--- config.mk ---
export PLATFORM = asap7
export DESIGN_NAME = adder_4bit_lookahead
export DESIGN_NICKNAME = d
export VERILOG_FILES = /design/src/rtl/adder_pkg.sv /design/src/rtl/cla_4bit_group.sv /design/src/rtl/adder_4bit_lookahead.sv
export SDC_FILE = /design/constraint.sdc
export NUM_CORES = 1
export LEC_CHECK = 0
export BUFFER_PORTS_ARGS = -buffer_cell BUFx2_ASAP7_75t_R
export CORE_AREA = 1 1 5.1 5.3
export CORNER = WC
export DETAILED_ROUTE_END_ITERATION = 12
export DIE_AREA = 0 0 6.1 6.3
export HOLD_SLACK_MARGIN = 3.0
export PLACE_DENSITY_LB_ADDON = 0.15
export SLEW_MARGIN = 20
export SYNTH_ARGS = -nofsm -noshare
export SYNTH_HDL_FRONTEND = slang
export SYNTH_SLANG_ARGS = --single-unit
--- constraint.sdc ---
# times in ps, capacitances in fF
create_clock -name clk -period 290 [get_ports clk]
set_input_delay 29 -clock clk [delete_from_list [all_inputs] [get_ports clk]]
set_output_delay 29 -clock clk [all_outputs]
set_load 2 [all_outputs]
--- src/rtl/adder_pkg.sv ---
// Shared definitions for the carry-lookahead adder: group width, group count
// helper and the generate/propagate pair type.
package adder_pkg;

  localparam int CLA_GROUP_W = 4;

  typedef struct packed {
    logic g;
    logic p;
  } pg_t;

  function automatic int num_groups(input int width);
    return width / CLA_GROUP_W;
  endfunction

endpackage

--- src/rtl/cla_4bit_group.sv ---
// Combinational 4-bit carry-lookahead group: flat two-level carries,
// sum bits, and group generate/propagate for the second lookahead level.
module cla_4bit_group (
  input  logic [3:0] a,
  input  logic [3:0] b,
  input  logic       ci,
  output logic [3:0] s,
  output logic       gg,
  output logic       gp,
  output logic       co
);

  logic [3:0] g;
  logic [3:0] p;
  logic [3:0] c;

  assign g = a & b;
  assign p = a ^ b;

  // Every carry is a direct sum-of-products; no carry feeds another carry.
  assign c[0] = ci;
  assign c[1] = g[0] | (p[0] & ci);
  assign c[2] = g[1] | (p[1] & g[0]) | (p[1] & p[0] & ci);
  assign c[3] = g[2] | (p[2] & g[1]) | (p[2] & p[1] & g[0])
              | (p[2] & p[1] & p[0] & ci);
  assign co   = g[3] | (p[3] & g[2]) | (p[3] & p[2] & g[1])
              | (p[3] & p[2] & p[1] & g[0]) | (p[3] & p[2] & p[1] & p[0] & ci);

  assign gg = g[3] | (p[3] & g[2]) | (p[3] & p[2] & g[1]) | (p[3] & p[2] & p[1] & g[0]);
  assign gp = &p;

  assign s = p ^ c;

endmodule

--- src/rtl/adder_4bit_lookahead.sv ---
// Registered carry-lookahead adder {carry, out} = a + b + cin built from 4-bit groups
// joined by a second-level group lookahead. Optional ADDER_GROUP_PG_EN adds gp/gg outputs.
module adder_4bit_lookahead
  import adder_pkg::*;
#(
  parameter int WIDTH = 4
) (
  input  logic             clk,
  input  logic             rst,
  input  logic [WIDTH-1:0] a,
  input  logic [WIDTH-1:0] b,
  input  logic             cin,
`ifdef ADDER_GROUP_PG_EN
  output logic             gp,
  output logic             gg,
`endif
  output logic [WIDTH-1:0] out,
  output logic             carry
);

  localparam int NG = num_groups(WIDTH);

  generate
    if (WIDTH <= 0 || (WIDTH % CLA_GROUP_W) != 0) begin : g_bad_width
      $error("adder_4bit_lookahead: WIDTH must be a positive multiple of 4");
    end
  endgenerate

  pg_t              grp_pg [NG];
  logic [NG-1:0]    grp_ci;
  logic [NG-1:0]    grp_co;
  logic [WIDTH-1:0] sum_p0;
  logic             carry_p0;

  // Second-level lookahead: each group carry-in is a flat OR of products over
  // lower groups' (GG, GP) and cin, so no group waits on another group's carry.
  always_comb begin
    logic acc;
    logic prod;
    grp_ci = '0;
    for (int k = 0; k < NG; k++) begin
      acc  = 1'b0;
      for (int j = 0; j < k; j++) begin
        prod = grp_pg[j].g;
        for (int m = j + 1; m < k; m++) prod = prod & grp_pg[m].p;
        acc = acc | prod;
      end
      prod = cin;
      for (int m = 0; m < k; m++) prod = prod & grp_pg[m].p;
      grp_ci[k] = acc | prod;
    end
  end

  for (genvar i = 0; i < NG; i++) begin : g_grp
    cla_4bit_group u_grp (
      .a  (a[i*CLA_GROUP_W +: CLA_GROUP_W]),
      .b  (b[i*CLA_GROUP_W +: CLA_GROUP_W]),
      .ci (grp_ci[i]),
      .s  (sum_p0[i*CLA_GROUP_W +: CLA_GROUP_W]),
      .gg (grp_pg[i].g),
      .gp (grp_pg[i].p),
      .co (grp_co[i])
    );
  end

  // The top group's carry-in comes from the lookahead, so its co is the adder carry-out.
  assign carry_p0 = grp_co[NG-1];

`ifdef ADDER_GROUP_PG_EN
  logic gg_p0;
  logic gp_p0;

  always_comb begin
    logic prod;
    gg_p0 = 1'b0;
    gp_p0 = 1'b1;
    for (int j = 0; j < NG; j++) begin
      prod = grp_pg[j].g;
      for (int m = j + 1; m < NG; m++) prod = prod & grp_pg[m].p;
      gg_p0 = gg_p0 | prod;
      gp_p0 = gp_p0 & grp_pg[j].p;
    end
  end

  always_ff @(posedge clk) begin
    if (rst) begin
      gg <= 1'b0;
      gp <= 1'b0;
    end else begin
      gg <= gg_p0;
      gp <= gp_p0;
    end
  end
`endif

  // Stage p0 -> output register
  always_ff @(posedge clk) begin
    if (rst) begin
      out   <= '0;
      carry <= 1'b0;
    end else begin
      out   <= sum_p0;
      carry <= carry_p0;
    end
  end

endmodule

# --- Yosys cells after proc, flatten, opt, wreduce, memory -nomap -nowiden ---
# Index checks and enable logic that the tools add are counted.
totals:
  reg_bits: 5
  latchBits: 0
  mem_bits_rw: 0
  romBits: 0
  word_cells: 31
  mem_count: 0
classes:
  add_sub_neg: 0
  n_mul: 0
  div: 0
  magnitude_cmp: 0
  n_eq_ne: 0
  n_shift: 0
  n_mux: 0
  bitwise: 29
  reduce_logical: 0
ops:
  columns: ["cell", "n"]
  rows:
  - ["$and 1x1->1", 16]
  - ["$or 1x1->1", 10]
  - ["$xor 4x4->4", 2]
  - ["$and 4x4->4", 1]

# --- Logic depth before layout (Yosys ltp) ---
# Gate-level depths: netlist of run 1.
logic_depth:
  ltp_word: 6
  depth_mapped: 5

# --- Cells and area by module ---
# From an unflattened synthesis of run 1, not the netlist that was laid out.
unflattened:
  hier_cells: 37
  hier_area_um2: 5.147
modules_own_cells:
  columns: ["module", "instances", "cells_per_inst", "area_each_um2", "seq_area_each_um2"]
  rows:
  - ["cla_4bit_group", 1, 21, 2.654, 0.000]
  - ["adder_4bit_lookahead", 1, 16, 2.493, 1.458]

# --- Least setup slack after synthesis of run 1 ---
# No wires, ideal clock.
synth_timing:
  kind: "input-to-reg"
  start: "in b[0]"
  end: "reg out[3]"
  setup_ps: 9.2
  t_arrival_ps: 235.7
  required_time_ps: 280.8
  setup_slack_ps: 45.1
  path_stages: 5
  cell_sequence: "FAx1 -> INVx1 -> MAJx2 -> OA211x2 -> AO21x2"
synth_between:
  elab_chain_len: 5
synth_lines:
  columns: ["element", "line_no", "rtl"]
  rows:
  - ["start, declared", "adder_4bit_lookahead.sv:11", "input logic [WIDTH-1:0] b,"]
  - ["$and 4x4->4 or $xor 4x4->4 (tied branches)", "cla_4bit_group.sv:17, cla_4bit_group.sv:18", null]
  - ["$and 1x1->1 (on tied branches)", "cla_4bit_group.sv:24, cla_4bit_group.sv:25", null]
  - ["$or 1x1->1 or $and 1x1->1 (tied branches)", "cla_4bit_group.sv:24, cla_4bit_group.sv:25", null]
  - ["$or 1x1->1 *", "cla_4bit_group.sv:25", "| (p[2] & p[1] & p[0] & ci);"]
  - ["$xor 4x4->4 *", "cla_4bit_group.sv:32", "assign s = p ^ c;"]
  - ["end signal, assigned", "adder_4bit_lookahead.sv:102", "out <= sum_p0;"]
  - ["end, declared", "adder_4bit_lookahead.sv:17", "output logic [WIDTH-1:0] out,"]
# Every way passes the cells marked *; elsewhere a longest branch is shown, timed or not.
# A chain may end at the register's enable or synchronous reset.

# --- Final worst setup path of run 1 ---
# Ends and elaborated chain as after synthesis.

==> results of run 1 <==
[logic make-up after synthesis]
group	synth area share
AO/OA/AOI/OAI	0.123
XOR/XNOR	0.113
adder cells (fa/ha/maj)	0.123
buffers and inverters	0.0897
flip-flops	0.332
AND/OR/NAND/NOR	0.219
[per-layer routing]
metal	wire, um	up-vias	part of all wire	global-route usage
M1	-	143	-	-
M2	20	138	0.31	0.0430
M3	21	19	0.32	0.0358
M4	8	13	0.12	0.0126
M5	14	0	0.22	0.0457
M6	0	0	0	0
M7	0	-	0	0
[critical path, delay by kind of cell]
kind | cells | cell delay, ps
adders and majority gates | 2 | 105
AOI/OAI and AO/OA | 2 | 90
buffers and inverters | 2 | 52
[layout by cell type (no fill, tap or decap), drive strengths merged]
cell / instances
FA: 2
OA21: 2
OR2: 1
MAJ: 1
DFFHQN: 5
AND3: 3
AND2: 4
OA211: 1
OR3: 1
INV: 9
OAI21: 1
AO21: 1
XNOR2: 3
BUF: 20
NOR2: 2
[layout make-up]
type,instances,area share
multi-input cells,22,0.377
flip-flops and latches,5,0.217
repair buffers,16,0.174
inverters,9,0.0586
well taps,30,0.130
clock buffers,4,0.0434
[registers in the layout, summed over array words and instances, names as in the netlist]
| signal | count |
|---|---|
| carry | 1 |
| out | 4 |
[final timing paths]
check / from / end / slack (ps) / cells past startpoint
setup / recovery: b[0] / out[3] / 59 / 6
hold / removal: rst / out[0] / 20 / 3
[report_power, final]
part	internal [mW]	leakage [nW]	switching [mW]	total [mW]
clock	0.0107	3.77	0.00601	0.0167
combinational	0.00867	50.0	0.00678	0.0155
sequential	0.0188	14.5	0.000444	0.0192
[metrics by stage]
stage / cells / area (um2) / setup slack (ps)
6_report: 86 / 6.72 / 58.5
4_1_cts: 86 / 6.72 / 57.1
3_5_place_dp: 81 / 6.36 / 3.04
5_1_grt: 86 / 6.72 / 53.0
3_3_place_gp: 81 / 6.36 / 5.17
2_1_floorplan: 36 / 4.39 / 45.1
==> impl_metrics.py, run 1 <==
metrics = {
    "logic_synthesis": {
        "netlist_instances": 36,
        "synth_commonest_cells": "9 x INVx1, 5 x DFFHQNx1, 4 x AND2x2",
        "synth.most_common_cell": "INVx1",
        "postSynthNetCount": 49,
        "yosys_warnings": 1,
        "netlist_area_um2": 4.39,
        "synth_seq_cells": 5,
        "synthArstFlopShare": 0,
        "synth.distinct_cells": 15,
        "synth-main-ff-cell": "DFFHQNx1",
        "yosys.area.top_type": "DFFHQNx1",
        "ys_seq_area_frac": 0.332,
        "synth.avg_cell_area_um2": 0.122,
        "synth.top_cell.area_share": 0.332,
        "netlist_top_cells_area": "DFFHQNx1 33%, FAx1 9.3%, INVx1 9.0%",
    },
    "clocking": {
        "cts_resized": 0,
        "cts_tree": "built",
        "cts_made_buffers": 3,
        "clock-sinks": 5,
        "cts_max_path_buffers": 2,
        "cts_hold_buf": 1,
        "path_clk_slew_ps": 17,
        "root_buffer": "BUFx2",
        "cts_setup_buffers": 0,
        "htreeDepth": 1,
    },
    "power": {
        "max-vdd-ir-drop_mv": 1.75,
        "fin_total_pwr_mw": 0.0515,
        "power_leakage_nw": 68.3,
        "p_per_area_mw_per_mm2": 7660,
    },
    "critical_path": {
        "path_cells": "BUFx2, FAx1, INVx1, MAJx2, OA211x2, AO21x2",
        "worst_setup_path_start_kind": "primary input",
        "cpPeakStageDelay_ps": 55,
        "path_class": "primary input to register",
        "required_ps": 334,
        "cp-end-kind": "register",
        "crit_arrival_ps": 276,
        "crit_path_max_fanout": 4,
        "critPathSlowestCell": "FAx1",
    },
    "layout": {
        "multi_input_area_um2": 2.54,
        "fillers": 100,
        "area_growth_pct": 53.1,
        "diodes": 0,
        "finish.utilization": 0.410,
        "register_area_um2": 1.46,
        "nets": 70,
        "layout-drive-gt1-share": 0.571,
    },
    "floorplanning": {
        "dieArea_um2": 38.4,
        "core_area_um2": 16.4,
        "start_util": 0.268,
        "fp.dieW_um": 6.10,
        "dieHeight_um": 6.30,
        "io_pins": 16,
        "num_rows": 15,
    },
    "worst_hold_path": {
        "hold_path_class": "primary input to register",
    },
    "global_route": {
        "grt_pass1_vias": 352,
        "grt_overflow": 0,
        "grt_max_degree": 7,
        "grt_pass1_wl_um": 123,
        "grtUsageTotal": 0.0267,
    },
    "run_status": {
        "outcome": "finished, final reports clean",
    },
    "sta": {
        "timing_hold_violations_final": 0,
        "holdWs_ps": 20.4,
        "slew_violations": 0,
        "fin_tns_setup_ps": 0,
        "tightest_slew_ps": 92.9,
        "rsz0062_at_grt": "no",
        "post-route-period-util": 0.798,
        "min_period_ps": 231,
        "slew_headroom": 0.710,
        "setup_viol": 0,
        "fmaxAchievable_ghz": 4.32,
    },
    "drt": {
        "first_iter_violations": 6,
        "firstDrtPassIters": 2,
        "drcViolationCount": 0,
        "vias": 313,
        "finalWirelength_um": 65,
        "vias_per_cell": 3.64,
        "detail-route-antenna-nets": 0,
        "wire_per_inst_um": 0.756,
    },
    "run": {
        "maxCapViolCount": 0,
    },
    "place": {
        "gp_congestion": 0.458,
        "dp_hpwl_um": 60.5,
        "portBuffers": 15,
    },
}
Note: power is estimated with default switching activity, not from simulation.
==> run 2: changes to the inputs <==
--- a/config.mk
+++ b/config.mk
@@ -5,6 +5,7 @@
 export SDC_FILE = /design/constraint.sdc
 export NUM_CORES = 1
 export LEC_CHECK = 0
+export ABC_AREA = 1
 export BUFFER_PORTS_ARGS = -buffer_cell BUFx2_ASAP7_75t_R
 export CORE_AREA = 1 1 5.1 5.3
 export CORNER = WC
==> constraint.sdc (replaced) <==
# times in ps, capacitances in fF
create_clock -name clk -period 210 [get_ports clk]
set_input_delay 21 -clock clk [delete_from_list [all_inputs] [get_ports clk]]
set_output_delay 21 -clock clk [all_outputs]
set_load 2 [all_outputs]
==> run 2 against run 1 <==
Net effect: die area did not move; sequential share of layout area fell by 1.8 points; global-route usage rose by 0.058 points; non-clock buffer count rose by 4; clock-buffer cell count did not move; critical path type unchanged; sequential power rose by 35%; wire length fell by 3.1%; final cell count rose by 4.7%; via count rose by 5.1%; critical endpoint unchanged; first-iteration DRC count fell by 33%.
==> impl_metrics.py, run 2 <==
metrics = {
    "run_status": {
        "outcome": "finished, final reports clean",
    },
    "power": {
        "max-vdd-ir-drop_mv": 2.26,
        "power_leakage_nw": 74.8,
        "p_per_area_mw_per_mm2": 9860,
        "fin_total_pwr_mw": 0.0722,
    },
    "global_route": {
        "grtUsageTotal": 0.0273,
        "grt_overflow": 0,
        "grt_pass1_vias": 377,
        "grt_max_degree": 5,
        "grt_pass1_wl_um": 125,
    },
    "sta": {
        "setup_viol": 0,
        "timing_hold_violations_final": 0,
        "slew_violations": 0,
        "min_period_ps": 199,
        "slew_headroom": 0.733,
        "rsz0062_at_grt": "no",
        "post-route-period-util": 0.950,
        "fmaxAchievable_ghz": 5.01,
        "fin_ws_ps": 10.5,
        "tightest_slew_ps": 85.4,
    },
    "logic_synthesis": {
        "synth.most_common_cell": "INVx1",
        "synth_compound_area_frac": 0.143,
        "synthSimpleGateAreaFrac": 0.282,
        "synth_commonest_cells": "8 x INVx1, 5 x DFFHQNx1",
        "yosys.area.top_type": "DFFHQNx1",
        "postSynthNetCount": 49,
        "yosys.area_share.xor_xnor": 0.0357,
        "synth-main-ff-cell": "DFFHQNx1",
        "netlist_top_cells_area": "DFFHQNx1 32%, FAx1 9.1%, INVx1 7.8%",
        "synth.top_cell.area_share": 0.325,
        "synth_comb_area_leader": "simple AND/OR/NAND/NOR gates",
        "yosys_warnings": 1,
        "ys_seq_area_frac": 0.325,
        "netlist_area_um2": 4.49,
        "synth.distinct_cells": 18,
        "synth.avg_cell_area_um2": 0.125,
        "synth_seq_cells": 5,
        "synth-adder-area-share": 0.0909,
        "synthArstFlopShare": 0,
        "netlist_instances": 36,
    },
    "drt": {
        "firstDrtPassIters": 2,
        "drcViolationCount": 0,
        "drt-m2-wl_um": 14,
        "highest_layer": "M5",
        "finalWirelength_um": 63,
        "route.m3.wl_um": 26,
        "first_iter_violations": 4,
        "vias": 329,
        "detail-route-antenna-nets": 0,
        "m4_length_um": 11,
        "vias_per_cell": 3.66,
        "wire_per_inst_um": 0.700,
    },
    "critical_path": {
        "critPathSlowestCell": "BUFx3",
        "crit_path_max_fanout": 3,
        "cp-end-kind": "register",
        "path_class": "primary input to register",
        "cpPeakStageDelay_ps": 45,
        "crit_arrival_ps": 230,
        "path_cells": "BUFx3, FAx1, BUFx3, NAND2x2, NAND2x1, OAI21x1, AND2x4, NOR2x2",
        "cp_common_cell": "BUFx3",
        "required_ps": 240,
        "worst_setup_path_start_kind": "primary input",
    },
    "layout": {
        "regMostFlops": "out",
        "diodes": 0,
        "largest_register_ffs": 4,
        "area_growth_pct": 63.0,
        "layout-drive-gt1-share": 0.617,
        "finish.utilization": 0.446,
        "top_regs": "out x4, carry x1",
        "final_cell_mix": "19 x BUFx2, 7 x INVx1, 5 x DFFHQNx1",
        "final_common_cell": "BUFx2",
        "nets": 74,
        "fillers": 98,
    },
    "worst_hold_path": {
        "hold_path_class": "primary input to register",
    },
    "clocking": {
        "cts_max_path_buffers": 2,
        "root_buffer": "BUFx2",
        "path_clk_slew_ps": 18,
        "cts_made_buffers": 3,
        "cts_tree": "built",
        "clock-sinks": 5,
        "cts_setup_buffers": 0,
        "htreeDepth": 1,
    },
    "floorplanning": {
        "dieHeight_um": 6.30,
        "io_pins": 16,
        "num_rows": 15,
        "fp.dieW_um": 6.10,
        "dieArea_um2": 38.4,
        "start_util": 0.274,
        "core_area_um2": 16.4,
    },
    "place": {
        "portBuffers": 15,
        "dp_slack_ps": -59.9,
        "dp_hpwl_um": 61.3,
        "gp_congestion": 0.459,
    },
    "run": {
        "maxCapViolCount": 0,
    },
}
## run 2: cell count changes in the layout (fill, tap and decap cells not counted), moves of 2 or more
cell	delta
INVx2	+3
NAND2x1	+2
BUFx6f	+2
NAND2x2	+2
AND2x2	-2
XNOR2x2	-2
AND3x1	-2
BUFx3	+3
INVx1	-2
## run 2: layer usage
| layer | GRT usage | vias to the layer above |
|---|---|---|
| M6 | 0 | 0 |
| M4 | 0.0241 | 12 |
| M7 | 0 | - |
| M1 | - | 148 |
| M5 | 0.0326 | 0 |
| M3 | 0.0423 | 18 |
| M2 | 0.0400 | 151 |
## run 2: cells by family (layout without fill, tap and decap cells)
family | Yosys count | in the layout
fa+ha+maj | 2 | 2
buf+inv | 11 | 35
xor+xnor | 1 | 1
simple gates | 11 | 11
compound gates | 6 | 6
flops | 5 | 5
## run 2: stage by stage
step	TNS [ps]	instance area [um2]	std cells	hold slack [ps]
after floorplan	-144	4.49	36	13.8
after global placement	-215	6.78	85	41.1
after detailed placement	-211	6.78	85	41.2
after CTS	0	7.14	90	6.31
after global routing	0	7.32	90	7.02
final	0	7.32	90	6.21
## run 2: critical path: cells and delay by family
family / cells / cell delay, ps
fa+ha+maj: 1 / 29
simple gates: 4 / 85
buf+inv: 2 / 69
compound gates: 1 / 24
## run 2: final timing paths
kind,from,to,cells after the start
max,cin,out[3],8
min,rst,out[0],3
## run 2: cell type report
cell class	instances	area (um2)	share of cell area
clock buffer	4	0.292	0.0398
inverter	11	0.569	0.0777
multi-input combinational	20	2.48	0.339
sequential	5	1.46	0.199
tap	30	0.875	0.120
timing repair buffer	20	1.65	0.225
## run 2: timing repair
action                                  CTS  global route
endpoints found under the setup margin    0             3
endpoints found under the hold margin     1             0
hold buffers                              1             0
gates resized for setup                   0             8
## run 2: power breakdown
group | total (mW) | switching [mW] | internal, mW
registers | 0.0259 | 0.000559 | 0.0253
logic | 0.0231 | 0.0108 | 0.0122
clock network | 0.0232 | 0.00839 | 0.0148
==> run 3: changes to the inputs <==
--- a/config.mk
+++ b/config.mk
@@ -5,7 +5,7 @@
 export SDC_FILE = /design/constraint.sdc
 export NUM_CORES = 1
 export LEC_CHECK = 0
-export ABC_AREA = 1
+export ABC_CLOCK_PERIOD_IN_PS = 210
 export BUFFER_PORTS_ARGS = -buffer_cell BUFx2_ASAP7_75t_R
 export CORE_AREA = 1 1 5.1 5.3
 export CORNER = WC
==> run 3 against run 2 <==
Net effect: combinational power grew 2%; total power increased by 1.1%; largest cell class unchanged; clock-buffer cell count stayed put; worst setup slack got worse by 5.3 ps; largest power group unchanged; utilization is 0.80 points lower; critical endpoint unchanged.
==> impl_metrics.py, run 3 (synthesized netlist as in run 1, its figures left out) <==
metrics = {
    "run_status": {
        "outcome": "finished, final reports clean",
    },
    "power": {
        "power_leakage_nw": 76.8,
        "fin_total_pwr_mw": 0.0730,
        "max-vdd-ir-drop_mv": 2.46,
        "p_per_area_mw_per_mm2": 10200,
    },
    "global_route": {
        "grtUsageTotal": 0.0240,
        "grt_pass1_vias": 344,
        "grt_max_degree": 7,
        "grt_overflow": 0,
        "grt_pass1_wl_um": 112,
    },
    "critical_path": {
        "cp-end-kind": "register",
        "crit_arrival_ps": 248,
        "endpoint": "out[3]",
        "path_class": "primary input to register",
        "cpPeakStageDelay_ps": 52,
        "crit_start": "cin",
        "path_cells": "BUFx3, FAx1, INVx1, MAJx2, OA211x2, AO21x2",
        "crit_family": "adder cells",
        "worst_setup_path_start_kind": "primary input",
        "cp.buffers_inverters": 2,
        "crit_path_max_fanout": 4,
        "critPathSlowestCell": "MAJx2",
        "cp_num_cells": 6,
        "required_ps": 254,
    },
    "worst_hold_path": {
        "hp-start": "rst",
        "hold_depth": 3,
        "hold_path_class": "primary input to register",
    },
    "run": {
        "maxCapViolCount": 0,
    },
    "sta": {
        "post-route-period-util": 0.975,
        "fmaxAchievable_ghz": 4.88,
        "rsz0062_at_grt": "no",
        "slew_violations": 0,
        "timing_hold_violations_final": 0,
        "setup_viol": 0,
        "holdWs_ps": 11.8,
        "min_period_ps": 205,
        "slew_headroom": 0.791,
        "tightest_slew_ps": 66.9,
    },
    "place": {
        "gp_congestion": 0.457,
        "dp_hpwl_um": 62.8,
        "portBuffers": 15,
    },
    "drt": {
        "finalWirelength_um": 64,
        "detail-route-antenna-nets": 0,
        "drcViolationCount": 0,
        "vias_per_cell": 3.59,
        "first_iter_violations": 3,
        "firstDrtPassIters": 2,
        "wire_per_inst_um": 0.711,
        "vias": 323,
    },
    "layout": {
        "layout-drive-gt1-share": 0.600,
        "multi_input_area_um2": 2.54,
        "final_cell_mix": "20 x BUFx2, 9 x INVx1, 5 x DFFHQNx1",
        "register_area_um2": 1.46,
        "fillers": 87,
        "top_regs": "out x4, carry x1",
        "area_growth_pct": 63.8,
        "regMostFlops": "out",
        "final_common_cell": "BUFx2",
        "nets": 74,
        "largest_register_ffs": 4,
        "diodes": 0,
    },
    "floorplanning": {
        "start_util": 0.268,
        "dieArea_um2": 38.4,
        "fp.dieW_um": 6.10,
        "dieHeight_um": 6.30,
        "core_area_um2": 16.4,
        "io_pins": 16,
        "num_rows": 15,
    },
    "clocking": {
        "path_clk_slew_ps": 17,
        "cts_made_buffers": 3,
        "htreeDepth": 1,
        "cts_tree": "built",
        "cts_max_path_buffers": 2,
        "clock-sinks": 5,
        "root_buffer": "BUFx2",
    },
}
## run 3: cell types whose count changed in the layout (fill, tap and decap cells not counted), moves of 2 or more
cell / before / now
AND2x2: 2 / 4
AND3x1: 1 / 3
INVx1: 7 / 9
INVx2: 3 / 0
NAND2x1: 2 / 0
NAND2x2: 2 / 0
XNOR2x2: 0 / 2
## run 3: area by class of cell
cell class / instances / share of cell area
inverters: 9 / 0.0548
well taps: 30 / 0.122
multi-input cells: 22 / 0.353
repair buffers: 20 / 0.227
flip-flops and latches: 5 / 0.203
clock buffers: 4 / 0.0406
## run 3: per-stage QoR
stage,TNS (ps),area (um2),std cells,setup slack (ps),util
2_1_floorplan,-54.9,4.39,36,-26.6,-
3_3_place_gp,-215,6.65,85,-66.8,0.405
3_5_place_dp,-216,6.65,85,-67.6,0.405
4_1_cts,0,7.03,90,1.73,0.428
5_1_grt,0,7.19,90,0.286,0.438
6_report,0,7.19,90,5.24,0.438
## run 3: how the worst min path moves through the flow
stage / to
floorplan: out[0]
global placement: out[0]
detailed placement: out[0]
CTS: out[0]
global route: out[0]
finish: out[0]
## run 3: report_power, final
part,switching (mW),total [mW],internal [mW]
registers,0.000609,0.0265,0.0259
clock network,0.00804,0.0228,0.0148
logic,0.00968,0.0236,0.0138
## run 3: tightest hold or removal path, stage by stage
cell    delay (ps)
BUFx2           21
BUFx2           27
NOR2x1          13
## run 3: timing repair
item                                    4_1_cts  5_1_grt
setup buffers                                 1        0
resized for setup                             0        7
cloned                                        0        0
endpoints found under the setup margin        2        1
hold buffers                                  0        0
pin swaps                                     1        3
## run 3: per-layer routing
metal | part of all wire | routed length (um) | up-vias | track usage
M7 | 0 | 0 | - | 0
M6 | 0 | 0 | 0 | 0
M5 | 0.16 | 10 | 0 | 0.0348
M4 | 0.16 | 10 | 8 | 0.0126
M3 | 0.42 | 27 | 16 | 0.0366
M2 | 0.27 | 17 | 148 | 0.0378
M1 | - | - | 151 | -
